--- src/rtl/prod_accum.sv ---
// Run-length product accumulator: one product per cycle, result valid the cycle after the last accept.
// Result is held in DONE until out_ready; define ACCUM_SAT_EN to clamp on overflow instead of wrapping.
module prod_accum #(
    parameter int DATA_WIDTH  = 16,
    parameter int ACC_WIDTH   = 40,
    parameter int SHIFT_WIDTH = 5,
    parameter int CNT_WIDTH   = 8
) (
    input  logic                    clk,
    input  logic                    rst,
    input  logic                    clear,
    input  logic [CNT_WIDTH-1:0]    num_samples,
    input  logic [SHIFT_WIDTH-1:0]  shift,
    input  logic [2*DATA_WIDTH-1:0] p_in,
    input  logic                    in_valid,
    output logic                    in_ready,
    output logic [ACC_WIDTH-1:0]    acc_out,
    output logic                    out_valid,
    input  logic                    out_ready,
    output logic                    busy,
    output logic                    sat_flag
);

    typedef enum logic [1:0] {IDLE, ACCUM, DONE} state_t;

    state_t                 state_q, state_d;
    logic [ACC_WIDTH-1:0]   acc_q, acc_d;
    logic [CNT_WIDTH-1:0]   count_q, count_d;
    logic [CNT_WIDTH-1:0]   num_q, num_d;
    logic [CNT_WIDTH-1:0]   count_inc;
    logic [ACC_WIDTH-1:0]   sum_w;
    logic                   accept;

    logic signed [2*DATA_WIDTH-1:0] p_s;
    logic signed [ACC_WIDTH-1:0]    p_ext;
    logic signed [ACC_WIDTH-1:0]    p_sh;

    assign p_s   = p_in;
    assign p_ext = ACC_WIDTH'(p_s);
    // Shifts past the product width naturally collapse to 0 or -1 via sign fill.
    assign p_sh  = p_ext >>> shift;

`ifdef ACCUM_SAT_EN
    logic                 sat_q, sat_d;
    logic                 ovf_w;
    logic [ACC_WIDTH:0]   wide_w;

    assign wide_w = {acc_q[ACC_WIDTH-1], acc_q} + {p_sh[ACC_WIDTH-1], p_sh};
    assign ovf_w  = wide_w[ACC_WIDTH] ^ wide_w[ACC_WIDTH-1];

    always_comb begin
        sum_w = wide_w[ACC_WIDTH-1:0];
        if (ovf_w) begin
            sum_w = wide_w[ACC_WIDTH] ? {1'b1, {(ACC_WIDTH-1){1'b0}}}
                                      : {1'b0, {(ACC_WIDTH-1){1'b1}}};
        end
    end

    assign sat_flag = sat_q;
`else
    assign sum_w    = acc_q + p_sh;
    assign sat_flag = 1'b0;
`endif

    assign in_ready  = (state_q == ACCUM) & ~clear;
    assign accept    = in_valid & in_ready;
    assign count_inc = count_q + CNT_WIDTH'(1);
    assign acc_out   = acc_q;
    assign out_valid = (state_q == DONE);
    assign busy      = (state_q == ACCUM) | (state_q == DONE);

    always_comb begin
        state_d = state_q;
        acc_d   = acc_q;
        count_d = count_q;
        num_d   = num_q;
`ifdef ACCUM_SAT_EN
        sat_d   = sat_q;
`endif
        if (clear) begin
            acc_d   = '0;
            count_d = '0;
            num_d   = num_samples;
`ifdef ACCUM_SAT_EN
            sat_d   = 1'b0;
`endif
            state_d = (num_samples == '0) ? DONE : ACCUM;
        end else begin
            case (state_q)
                ACCUM: begin
                    if (accept) begin
                        acc_d   = sum_w;
                        count_d = count_inc;
`ifdef ACCUM_SAT_EN
                        sat_d   = sat_q | ovf_w;
`endif
                        if (count_inc == num_q) begin
                            state_d = DONE;
                        end
                    end
                end
                DONE: begin
                    if (out_ready) begin
                        state_d = IDLE;
                    end
                end
                default: begin
                    state_d = state_q;
                end
            endcase
        end
    end

    always_ff @(posedge clk or posedge rst) begin
        if (rst) begin
            state_q <= IDLE;
            acc_q   <= '0;
            count_q <= '0;
            num_q   <= '0;
`ifdef ACCUM_SAT_EN
            sat_q   <= 1'b0;
`endif
        end else begin
            state_q <= state_d;
            acc_q   <= acc_d;
            count_q <= count_d;
            num_q   <= num_d;
`ifdef ACCUM_SAT_EN
            sat_q   <= sat_d;
`endif
        end
    end

endmodule

--- config.mk ---
export PLATFORM = ihp-sg13g2
export DESIGN_NAME = prod_accum
export DESIGN_NICKNAME = d
export VERILOG_FILES = /design/src/rtl/prod_accum.sv
export SDC_FILE = /design/constraint.sdc
export NUM_CORES = 1
export LEC_CHECK = 0
export ABC_AREA = 0
export BUFFER_PORTS_ARGS = -buffer_cell sg13g2_buf_2
export CAP_MARGIN = 20
export CORE_ASPECT_RATIO = 0.7
export CORE_UTILIZATION = 46
export CTS_CLUSTER_SIZE = 5
export DETAILED_ROUTE_END_ITERATION = 10
export PLACE_DENSITY_LB_ADDON = 0.1
export RECOVER_POWER = 25
export SYNTH_ARGS = -nofsm -noshare
export SYNTH_HDL_FRONTEND = slang
export SYNTH_SLANG_ARGS = --single-unit
--- constraint.sdc ---
create_clock -name clk -period 3.1 [get_ports clk]
set_input_delay 0.31 -clock clk [delete_from_list [all_inputs] [get_ports clk]]
set_output_delay 0.31 -clock clk [all_outputs]
set_load 0.05 [all_outputs]
After elaboration in Yosys (flattened, before gate mapping)
Index checks and enable logic that the tools add are counted.
Storage, ports and cells
  memories: 0
  output and inout bits: 44
  ROM bits: 0
  bits in writable memories: 0
  bits in latches: 0
  word-level logic and storage cells: 35
  flip-flop bits (word level): 58
  input bits: 50
Cells by class
  multiplexer cells: 12
  shift-type cells: 1
  bitwise operators: 4
  magnitude comparators: 0
  $mul: 0
  add/sub/neg operators: 2
  divide/modulo/power cells: 0
  eq/ne operators: 6
  reduce and logical (&&, ||, !) cells: 6
Operators by type and width (number)
  $mux 40: 3
  $add 40x40->40: 1
  $sshr 32x5->40: 1
  $mux 8: 3
  $mux 2: 5
  $add 8x1->8 const B: 1
  $eq 8x8->1: 1
  $logic_not 8->1: 1
  $ne 3x2->1 const B: 2
  $pmux 2 s2: 1
  $reduce_and 4->1: 1
  $reduce_bool 2->1: 2
  $ne 3x3->1 const B: 1
  $reduce_bool 3->1: 1
  $and 1x1->1: 2
  $eq 2x1->1 const B: 1
  $eq 2x2->1 const B: 1
  $reduce_and 2->1: 1
  $not 1->1: 1
  $or 1x1->1: 1

Logic depth before layout (Yosys ltp)
Gate-level depths: netlist of the first run.
  depth after elaboration: 6
  mapped depth: 22
  depth with buffers taken out: 16

Worst setup path after synthesis of the first run
No wires, ideal clock.
  kind: input-to-reg
  start point: input shift[1]
  end point: register acc_q[37], in the netlist acc_out[37]
  library setup time: 122 ps
  required time: 2978 ps
  data arrival time: 2791 ps
  stages: 19
  setup slack: 187 ps
  path through: buf_8 > buf_8 > nor2_1 > mux2_2 > mux4_1 > nand2b_1 > and2_1 > a22oi_1 > and4_1 > a21oi_2 > o21ai_1 > a221oi_1 > or4_1 > buf_8 > nand3_1 > a21oi_1 > a21o_1 > a221oi_1 > mux2_1
Between the ends
  longest elaborated chain between the ends: 5
RTL lines
  start, declared: line 13  | input logic [SHIFT_WIDTH-1:0] shift,
  $sshr 32x5->40: line 41  | assign p_sh = p_ext >>> shift;
  $add 40x40->40: line 61  | assign sum_w = acc_q + p_sh;
  $mux 40: line 91  | if (accept) begin
  $mux 40: line 89  | case (state_q)
  $mux 40: line 80  | if (clear) begin
  end signal, assigned: line 117  | acc_q <= '0;
  end signal, assigned: line 125  | acc_q <= acc_d;
  end, declared: line 27  | logic [ACC_WIDTH-1:0] acc_q, acc_d;
Every way passes these cells. The select of a mux whose other input is x is not followed.
A chain may end at the register's enable or synchronous reset.

Final worst setup path of the first run
  start point: input shift[2]
  end point: register acc_q[37], in the netlist acc_out[37]
Same word-level chain as after synthesis.

==> summary.md, run 1 <==
| Metric | Value |
|---|---|
| CTS Buf Count | `17` |
| Lkg Pwr | `820.6 nW` |
| Drt pass-1 iters | `4` |
| Routability cong. | `0.5161` |
| DRC | `0` |
| Total Die Area | `41110 µm²` |
| Final WL | `30380 µm` |
| Initial Util | `0.4738` |
| Net Count, Synth | `975` |
| Startpoint types | `input pin` |
| Worst-path clk slew | `0.03 ns` |
| WP data arrival | `3.16 ns` |
| Xor and xnor area share after synthesis | `0.07442` |
| Die Ht | `175.0 µm` |
| Sequential element share of the synthesized area | `0.2207` |
| Worst IR Drop VDD | `6.254 mV` |
| Synth warn | `1` |
| Routing usage on Metal4 | `0` |
| Worst setup EP type | `flop` |
| Reg2reg setup slack | `0.60 ns` |
| Initial antenna violation count | `0` |
| Global routing usage on Metal3 | `0.1925` |
| HP Class | `input pin to flop` |
| Final hold violations | `0` |
| Final period util | `0.9635` |
| Detail Placement HPWL | `25210 µm` |
| CTS sink cnt | `58` |
| R2R Path End | `acc_out[37]` |
| PortBufs | `92` |
| Grt total ovfl | `0` |
| Root Driver | `buf_8` |
| Largest net degree at the start of global routing | `17` |
| Crit-path max cell delay | `0.27 ns` |
| Slew HR | `0.8553` |
| Cells after synthesis | `925` |
| MaxCap Viol Count | `0` |
| Setup-failing EPs final | `0` |
| Nets | `1205` |
| Metal3 Routed Length | `16200 µm` |
| Largest family of logic cells by synthesized area | `simple AND/OR/NAND/NOR gates` |
| Vias/cell | `6.166` |
| Register bit total from synthesis | `58` |
| Row cnt | `36` |
| Final Skew | `0.01169 ns` |
| Via Count | `7146` |
| Wire length on Metal2 | `13600 µm` |
| Outcome | `complete, but fails checks` |
| CTS max path bufs | `2` |
| Mux cell area share after synthesis | `0.2023` |
| Layout cell share with drive strength beyond 1 | `0.1501` |
| PwrDens | `211.8 nW/µm²` |
| Metal4 WL | `581 µm` |
| Metal2 GRT Util | `0.1981` |
| Clock tree from TritonCTS | `built` |
| Worst reg2reg path startpoint | `acc_out[12]` |
| Crit path depth | `21` |
| # IOs | `94` |
| Core area | `27170 µm²` |
| Pins over their fanout limit | `1` |
| Avg Cell Area, Syn | `13.92 µm²` |
| Final ANT Viol Nets | `0` |
| Time the worst path needs with I/O delays and setup | `2.987 ns` |
| Failing checks | `max-fanout violations` |
| # diodes | `0` |
| Die X | `234.9 µm` |
| Main synth FF type | `dfrbpq_1` |
| Worst-Skew Late Latency | `0.30 ns` |
| Critical path class | `input pin to flop` |
| Unique masters post-synth | `39` |
| Max Clock Freq | `334.8 MHz` |
| Worst Tran Pin Value | `0.3629 ns` |
| Sum of negative setup slack | `0 ns` |
| Drt wl/cell | `26.21 µm` |
| Gr usage total | `0.09792` |
| Cells after DPL | `1128` |
| CP max-delay cell | `a221oi_1` |
| Number of global-route vias before repair | `7625` |
| CTS Hold Buffers Added | `0` |
| Crit-path max FO | `7` |
| Htree depth | `4` |
| Post-synthesis simple-gate area fraction | `0.2694` |
| GR peak layer | `Metal2` |
| FF-to-FF path depth | `17` |
| Tapcell count | `0` |
| Detailed Route Iter0 Violations | `347` |
| Compound-gate portion of the synthesized area | `0.1421` |
| Top Family by Delay on Critical Path | `compound AO/OA/AOI/OAI gates` |
| P&R area growth vs syn | `19.89%` |
| Launch point of the critical path | `shift[2]` |
| Non-filler instance count after layout | `1159` |
| Max Transition Viols Final | `0` |
| Synthesized cell area | `12870 µm²` |
| WP buf/inv | `5` |
| First-pass GRT wire length | `47800 µm` |
| Critical path, cell by cell | `buf_2 > buf_4 > nor2_1 > a21oi_1 > a221oi_1 > buf_1 > o21ai_1 > nor2b_1 > o21ai_1 > nor4_2 > and2_1 > o21ai_1 > a221oi_1 > buf_1 > or4_1 > nand3_1 > nand2_1 > buf_1 > a22oi_1 > a221oi_1 > mux2_1` |
| Worst setup path end | `acc_out[37]` |
| CP required | `3.27 ns` |
==> state kept, by name, indices dropped and copies added, names as in the netlist <==
| register | flops |
|---|---|
| state_q | 2 |
| num_q | 8 |
| acc_out | 40 |
| count_q | 8 |
==> how the worst min path moves through the flow <==
stage | from | cells past startpoint | endpoint
6_report | num_samples[6] | 3 | num_q[6]
5_1_grt | num_samples[1] | 2 | num_q[1]
4_1_cts | clear | 2 | acc_out[30]
3_5_place_dp | acc_out[39] | 2 | acc_out[39]
3_3_place_gp | acc_out[39] | 2 | acc_out[39]
2_1_floorplan | state_q[0] | 2 | state_q[0]
==> through the flow <==
stage          cell area (µm²)  power [mW]  utilization  setup WS, ns  hold WS (ns)
6_report                 15430       3.269       0.5680        0.1130        0.1960
5_1_grt                  15430       3.418       0.5680     -0.003594        0.1734
4_1_cts                  15210       3.262       0.5596       0.08940        0.1648
3_5_place_dp             14420       2.177       0.5308       -0.2135        0.3057
3_3_place_gp             14420       2.169       0.5308       -0.1232        0.3014
2_1_floorplan            12870       1.892            -        0.1871        0.2809
==> layout make-up <==
type	count	area, µm²
clock buffers	17	749.3
clock inverters	6	32.66
fillers	1582	11740
inverters	39	223.2
multi-input cells	746	8938
flip-flops and latches	58	2841
tie cells	1	7.258
repair buffers	292	2642
==> cells in the final DEF, fill, tap and decap left out, types with 11 or more instances in the layout <==
cell type	instances
xor2_1	20
buf_8	15
mux2_1	73
dfrbpq_1	58
a221oi_1	19
nor2_1	109
nand2b_1	20
nand2_1	67
xnor2_1	46
nor2b_1	31
buf_1	165
a21oi_1	46
o21ai_1	56
buf_2	108
nor3_1	23
a22oi_1	28
a21o_1	20
nand3_1	42
nand3b_1	11
and2_1	28
inv_1	41
or2_1	12
mux4_1	30
buf_16	18
==> timing repair <==
item | in CTS | in global routing
hold endpoints to repair | 0 | 0
gates resized for setup | 0 | 27
setup buffers | 0 | 9
setup endpoints to repair | 0 | 11
==> synthesized netlist by cell type, types with 3 or more instances <==
cell,n,area (µm²)
a21o_1,20,254.0
a21oi_1,49,444.5
a21oi_2,3,43.55
a221oi_1,19,275.8
a22oi_1,28,303.8
and2_1,28,254.0
and3_1,8,101.6
and4_1,3,43.55
buf_1,48,348.4
buf_2,12,108.9
buf_4,6,87.09
buf_8,13,306.6
dfrbpq_1,58,2841
inv_1,35,190.5
inv_2,3,21.77
mux2_1,75,1361
mux2_2,5,99.79
mux4_1,30,1143
nand2_1,67,486.3
nand2b_1,20,181.4
nand3_1,42,381.0
nand3b_1,11,139.7
nand4_1,9,97.98
nor2_1,110,798.3
nor2b_1,33,299.4
nor3_1,25,226.8
nor4_1,8,87.09
o21ai_1,56,508.0
or2_1,12,108.9
or3_1,7,88.91
or4_1,7,101.6
xnor2_1,46,667.7
xor2_1,20,290.3
==> logic make-up after synthesis <==
logic type | count (synthesis)
xor+xnor | 66
buf+inv | 120
flops | 58
other cells | 1
compound gates | 175
mux | 110
simple gates | 395
==> power by group <==
group / switching (mW) / internal (mW) / total (mW)
Clock: 0.298 / 0.776 / 1.08
Combinational: 0.567 / 0.446 / 1.01
Sequential: 0.0695 / 1.11 / 1.18
Total: 0.934 / 2.33 / 3.27
==> worst register-to-register path: cells and delay by family, from the launching register on <==
kind	cells	stage delay, ns
AOI/OAI and AO/OA	9	1.14
buffers and inverters	3	0.33
DFF	1	0.27
muxes	1	0.19
and+or+nand+nor	4	0.44
==> metal layers <==
metal	vias to the layer above	part of all wire
Metal1	3793	-
Metal2	3247	0.45
Metal3	106	0.53
Metal4	0	0.019
Metal5	-	0
Power figures use the tool's default switching activity.
==> run 2, diff against run 1 <==
==> constraint.sdc (replaced) <==
create_clock -name clk -period 3.1 [get_ports clk]
set_input_delay 0 -clock clk [delete_from_list [all_inputs] [get_ports clk]]
set_output_delay 0 -clock clk [all_outputs]
set_load 0.05 [all_outputs]
==> summary.md, run 2 (synthesis gave the netlist of run 1 again) <==
| Metric | Value |
|---|---|
| Area after detailed placement | `13550 µm² (-6.1%)` |
| Die X | `234.9 µm (unchanged)` |
| Htree depth | `4 (unchanged)` |
| Clock tree from TritonCTS | `built` |
| Core area | `27170 µm² (unchanged)` |
| Final WL | `29940 µm (-1.5%)` |
| Grt total ovfl | `0 (unchanged)` |
| Hold slack final | `0.03674 ns (-0.1592 ns)` |
| Critical path class | `input pin to flop` |
| CP required | `3.27 ns (about the same)` |
| Failing checks | `max-fanout violations` |
| Most frequent cells in the layout | `nor2_1 (110), buf_2 (107), buf_1 (77)` |
| P&R area growth vs syn | `12.61%` |
| Vias/cell | `6.517 (+5.7%)` |
| Final Skew | `0.01215 ns (+0.0004617 ns)` |
| Time the worst path needs with I/O delays and setup | `2.829 ns (-0.1578 ns)` |
| CTS Buf Count | `17 (unchanged)` |
| Worst Tran Pin Value | `0.3850 ns (+0.02214 ns)` |
| R2R Path End | `acc_out[37]` |
| Crit-path max cell delay | `0.30 ns (+0.03 ns)` |
| Row cnt | `36 (unchanged)` |
| Final Instance Area | `14500 µm² (-6.1%)` |
| Reg2reg setup slack | `0.54 ns (-0.06 ns)` |
| PortBufs | `92 (unchanged)` |
| HP Class | `input pin to asynchronous set/reset pin` |
| FF-to-FF path depth | `14 (-3)` |
| # IOs | `94 (unchanged)` |
| First-pass GRT wire length | `46790 µm (-2.1%)` |
| Detail Placement HPWL | `24540 µm (-2.7%)` |
| Max Transition Viols Final | `0 (unchanged)` |
| Pins over their fanout limit | `1 (unchanged)` |
| Detailed Route Iter0 Violations | `391 (+13%)` |
| Gr usage total | `0.09630 (-0.001615)` |
| Initial Util | `0.4738 (unchanged)` |
| Drt wl/cell | `28.08 µm (+7.1%)` |
| WP data arrival | `3.00 ns (-0.16 ns)` |
| Worst reg2reg path startpoint | `acc_out[12]` |
| Tapcell count | `0 (unchanged)` |
| Worst setup EP type | `flop` |
| Via Count | `6947 (-2.8%)` |
| Crit-path max FO | `7 (unchanged)` |
| Largest register FFs | `40 (unchanged)` |
| Worst IR Drop VDD | `4.300 mV (-31%)` |
| Lkg Pwr | `866.1 nW (+5.5%)` |
| Final ANT Viol Nets | `0 (unchanged)` |
| Initial antenna violation count | `0 (unchanged)` |
| Max Clock Freq | `353.5 MHz (+5.6%)` |
| Slew HR | `0.8464 (-0.008832)` |
| Final hold violations | `0 (unchanged)` |
| Startpoint types | `input pin` |
| Outcome | `complete, but fails checks` |
| Sum of negative setup slack | `0 ns (unchanged)` |
| Worst-path clk slew | `0.03 ns (about the same)` |
| CTS max path bufs | `2 (unchanged)` |
| CTS sink cnt | `58 (unchanged)` |
| Largest net degree at the start of global routing | `17 (unchanged)` |
| Nets | `1112 (-7.7%)` |
| Critical path, cell by cell | `buf_2 > buf_2 > buf_1 > mux4_1 > mux4_1 > nand2b_1 > and2_1 > a22oi_1 > and4_1 > a21oi_2 > o21ai_1 > a221oi_1 > or4_1 > nand3_1 > a21oi_1 > a21o_1 > a221oi_1 > mux2_1` |
| Routability cong. | `0.5401 (+4.7%)` |
| # diodes | `0 (unchanged)` |
| Root Driver | `buf_8` |
| CP max-delay cell | `or4_1` |
| PwrDens | `221.1 nW/µm² (+4.4%)` |
| Number of global-route vias before repair | `7254 (-4.9%)` |
| MaxCap Viol Count | `0 (unchanged)` |
| Final core occ | `0.5335 (-0.03446)` |
| Worst-Skew Late Latency | `0.30 ns (about the same)` |
| Setup-failing EPs final | `0 (unchanged)` |
| Final period util | `0.9126 (-0.05090)` |
| Die Ht | `175.0 µm (unchanged)` |
| RSZ-0062 raised after global routing | `false` |
| Drt pass-1 iters | `4 (unchanged)` |
| Most common cell after layout, fill and taps aside | `nor2_1` |
| Total Die Area | `41110 µm² (unchanged)` |
| DRC | `0 (unchanged)` |
| Layout cell share with drive strength beyond 1 | `0.1370 (-0.01317)` |
[run 2: changes by cell type in the layout (fill, tap and decap cells not counted), moves of 3 or more]
| cell | delta |
|---|---|
| a21oi_1 | +3 |
| a21oi_2 | -3 |
| buf_1 | -88 |
| buf_8 | -12 |
| dlygate4sd3_1 | +10 |
| nor4_1 | +3 |
| nor4_2 | -3 |
[run 2: per-layer routing]
layer / track usage / routed length (µm) / vias up
Metal5: 0.0009336 / 90 / -
Metal4: 0.0002109 / 588 / 8
Metal3: 0.1873 / 15910 / 121
Metal2: 0.1960 / 13350 / 3213
Metal1: - / - / 3605
[run 2: power by group]
group	total, mW	switching (mW)	internal (mW)
logic	0.940	0.546	0.394
registers	1.18	0.0687	1.11
clock network	1.09	0.308	0.777
total	3.21	0.922	2.28
[run 2: area by class of cell]
type                            instances  area [µm²]
Tie cell                                1       7.258
Inverter                               39       223.2
Timing Repair Buffer                  199        1784
Sequential cell                        58        2841
Clock buffer                           17       749.3
Multi-Input combinational cell        746        8860
Clock inverter                          6       32.66
Fill cell                            1624       12680
[run 2: how the worst max path moves through the flow]
stage               startpoint          end  slack (ns)
global route          shift[2]  acc_out[37]        0.02
CTS                   shift[0]  acc_out[34]        0.27
finish                shift[1]  acc_out[37]        0.27
detailed placement    shift[1]  acc_out[34]       0.008
floorplan             shift[1]  acc_out[37]        0.50
global placement      shift[0]  acc_out[34]        0.02
[run 2: worst max-delay path: cells and delay by family]
kind            cells  cell delay, ns
compound gates      7            1.00
simple gates        5            0.89
mux                 3            0.65
buf+inv             3            0.45
[run 2: timing repair]
action | in CTS | in global routing
setup endpoints to repair | 0 | 2
endpoints found under the hold margin | 11 | 0
setup buffers | 0 | 0
resized for setup | 0 | 1
hold buffers | 10 | 0
[run 2: stage by stage]
stage | setup slack (ns) | total power [mW] | std cells
2_1_floorplan | 0.4971 | 1.892 | 925
3_3_place_gp | 0.02434 | 2.109 | 1033
3_5_place_dp | 0.008035 | 2.112 | 1033
4_1_cts | 0.2680 | 3.220 | 1066
5_1_grt | 0.01629 | 3.355 | 1066
6_report | 0.2708 | 3.206 | 1066
==> run 3, diff against run 2 <==
--- a/config.mk
+++ b/config.mk
@@ -7,13 +7,14 @@
 export LEC_CHECK = 0
 export ABC_AREA = 0
 export BUFFER_PORTS_ARGS = -buffer_cell sg13g2_buf_2
-export CAP_MARGIN = 20
+export CAP_MARGIN = 30
 export CORE_ASPECT_RATIO = 0.7
 export CORE_UTILIZATION = 46
 export CTS_CLUSTER_SIZE = 5
 export DETAILED_ROUTE_END_ITERATION = 10
-export PLACE_DENSITY_LB_ADDON = 0.1
+export PLACE_DENSITY = 0.77
 export RECOVER_POWER = 25
 export SYNTH_ARGS = -nofsm -noshare
 export SYNTH_HDL_FRONTEND = slang
 export SYNTH_SLANG_ARGS = --single-unit
+export TNS_END_PERCENT = 50
==> summary.md, run 3 (synthesis gave the netlist of run 1 again) <==
| Metric | Value |
|---|---|
| Detail Placement HPWL | `23900 µm (-2.6%)` |
| Crit-path max FO | `8 (+1)` |
| HP Class | `input pin to flop` |
| P&R area growth vs syn | `12.05%` |
| Source of the worst hold timing path | `in_valid` |
| Nets | `1104 (-0.72%)` |
| Core area | `27170 µm² (unchanged)` |
| Clock tree from TritonCTS | `built` |
| Reg2reg setup slack | `0.54 ns (about the same)` |
| Initial Util | `0.4738 (unchanged)` |
| WP data arrival | `3.03 ns (+0.03 ns)` |
| Largest register FFs | `40 (unchanged)` |
| Setup-failing EPs final | `0 (unchanged)` |
| PwrDens | `220.7 nW/µm² (-0.18%)` |
| Final hold violations | `0 (unchanged)` |
| Via Count | `7146 (+2.9%)` |
| Worst setup EP type | `flop` |
| CTS Buf Count | `17 (unchanged)` |
| CTS max path bufs | `2 (unchanged)` |
| Startpoint types | `input pin` |
| Outcome | `complete, but fails checks` |
| Largest net degree at the start of global routing | `17 (unchanged)` |
| Final WL | `29290 µm (-2.2%)` |
| Tapcell count | `0 (unchanged)` |
| Worst IR Drop VDD | `8.365 mV (+95%)` |
| Worst Tran Pin Value | `0.3389 ns (-0.04609 ns)` |
| Gr usage total | `0.09375 (-0.002552)` |
| Top Family by Delay on Critical Path | `simple AND/OR/NAND/NOR gates` |
| FF-to-FF path depth | `14 (unchanged)` |
| DRC | `0 (unchanged)` |
| Register area | `2841 µm² (unchanged)` |
| Post-CTS resize count | `0 (unchanged)` |
| PortBufs | `92 (unchanged)` |
| FILL cells | `1554 (-4.3%)` |
| Pins over their fanout limit | `1 (unchanged)` |
| Drt wl/cell | `27.68 µm (-1.4%)` |
| Vias/cell | `6.754 (+3.6%)` |
| Max Transition Viols Final | `0 (unchanged)` |
| # diodes | `0 (unchanged)` |
| Total chip power | `3.184 mW (-0.68%)` |
| # IOs | `94 (unchanged)` |
| Die X | `234.9 µm (unchanged)` |
| Worst Hold Path EP | `count_q[0]` |
| Initial antenna violation count | `0 (unchanged)` |
| Critical path, cell by cell | `buf_2 > buf_8 > buf_1 > mux2_1 > nor3_1 > or4_1 > a22oi_1 > and3_1 > nor2_1 > or4_2 > a21oi_2 > o21ai_1 > a221oi_1 > or4_1 > nand3_1 > nand2_1 > a22oi_1 > a221oi_1 > mux2_1` |
| MaxCap Viol Count | `0 (unchanged)` |
| R2R Path End | `acc_out[37]` |
| Worst-Skew Late Latency | `0.29 ns (about the same)` |
| Crit-path max cell delay | `0.25 ns (-0.05 ns)` |
| Detailed Route Iter0 Violations | `413 (+5.6%)` |
| Failing checks | `max-fanout violations` |
| CP required | `3.27 ns (about the same)` |
| Final Skew | `0.008551 ns (-0.003601 ns)` |
| CTS sink cnt | `58 (unchanged)` |
| WP buf/inv | `3 (unchanged)` |
| Grt total ovfl | `0 (unchanged)` |
| Worst reg2reg path startpoint | `acc_out[12]` |
| Die Ht | `175.0 µm (unchanged)` |
| Most common cell after layout, fill and taps aside | `nor2_1` |
| Row cnt | `36 (unchanged)` |
| Multi-input combinational cell area | `8860 µm² (unchanged)` |
| Worst-path clk slew | `0.03 ns (about the same)` |
| Number of global-route vias before repair | `7262 (+0.11%)` |
| Slew HR | `0.8648 (+0.01838)` |
| Hold Path Cell Cnt | `4` |
| Time the worst path needs with I/O delays and setup | `2.859 ns (+0.03016 ns)` |
| Final period util | `0.9224 (+0.009730)` |
| RSZ-0062 raised after global routing | `false` |
| First-pass GRT wire length | `45870 µm (-2.0%)` |
| Total Die Area | `41110 µm² (unchanged)` |
| Layout cell share with drive strength beyond 1 | `0.1238 (-0.01314)` |
| Most frequent cells in the layout | `nor2_1 (110), buf_2 (93), buf_1 (83)` |
| Final ANT Viol Nets | `0 (unchanged)` |
| Htree depth | `4 (unchanged)` |
| Lkg Pwr | `883.8 nW (+2.1%)` |
| Max Clock Freq | `349.7 MHz (-1.1%)` |
| Drt pass-1 iters | `5 (+1)` |
| CP max-delay cell | `or4_2` |
| Sum of negative setup slack | `0 ns (unchanged)` |
| Routability cong. | `0.5546 (+2.7%)` |
| Critical path class | `input pin to flop` |
| Root Driver | `buf_8` |
## run 3: cell types whose count changed in the layout (fill, tap and decap cells not counted), sizes merged
cell,before,now
buf,206,197
dlygate4sd3,10,11
## run 3: how the worst max path moves through the flow
stage	cells past startpoint	start	endpoint	slack [ns]
after floorplan	19	shift[1]	acc_out[37]	0.50
after global placement	19	shift[1]	acc_out[37]	0.06
after detailed placement	19	shift[1]	acc_out[37]	0.009
after CTS	19	shift[1]	acc_out[37]	0.29
after global routing	20	shift[2]	acc_out[37]	0.004
final	19	shift[1]	acc_out[37]	0.24
## run 3: final cells by class
cell class                      instances  share of cell area
Tie cell                                1           0.0005031
Sequential cell                        58              0.1970
Inverter                               39             0.01547
Clock inverter                          6            0.002264
Clock buffer                           17             0.05195
Multi-Input combinational cell        746              0.6142
Timing Repair Buffer                  191              0.1186
## run 3: what timing repair did
item | CTS | global route
setup buffers | 0 | 0
hold buffers | 11 | 0
endpoints found under the setup margin | 0 | 1
endpoints found under the hold margin | 14 | 0
## run 3: power by group
group	internal (mW)	switching, mW
clock	0.776	0.298
combinational	0.388	0.539
sequential	1.11	0.0706
total	2.28	0.907
## run 3: metal layers
| metal | GRT usage | up-vias | routed length, µm |
|---|---|---|---|
| Metal5 | 0.001782 | - | 241 |
| Metal4 | 0.004323 | 20 | 1292 |
| Metal3 | 0.1692 | 231 | 14420 |
| Metal2 | 0.2022 | 3310 | 13340 |
| Metal1 | - | 3585 | - |
## run 3: per-stage QoR
stage                     hold slack [ns]    util  worst slack (ns)  cells  cell area (µm²)
after floorplan                   0.09939       -            0.4971    925            12870
after global placement             0.1794  0.4963           0.06362   1024            13490
after detailed placement           0.1832  0.4963          0.008553   1024            13490
after CTS                         0.04784  0.5317            0.2930   1058            14450
after global routing              0.07842  0.5308          0.004425   1058            14420
final                             0.07740  0.5308            0.2406   1058            14420
## run 3: worst min-delay path: cells and delay by family
family	cells	cell delay [ns]
buffers and inverters	1	0.06
and+or+nand+nor	2	0.17
xor gates and xnor gates	1	0.10
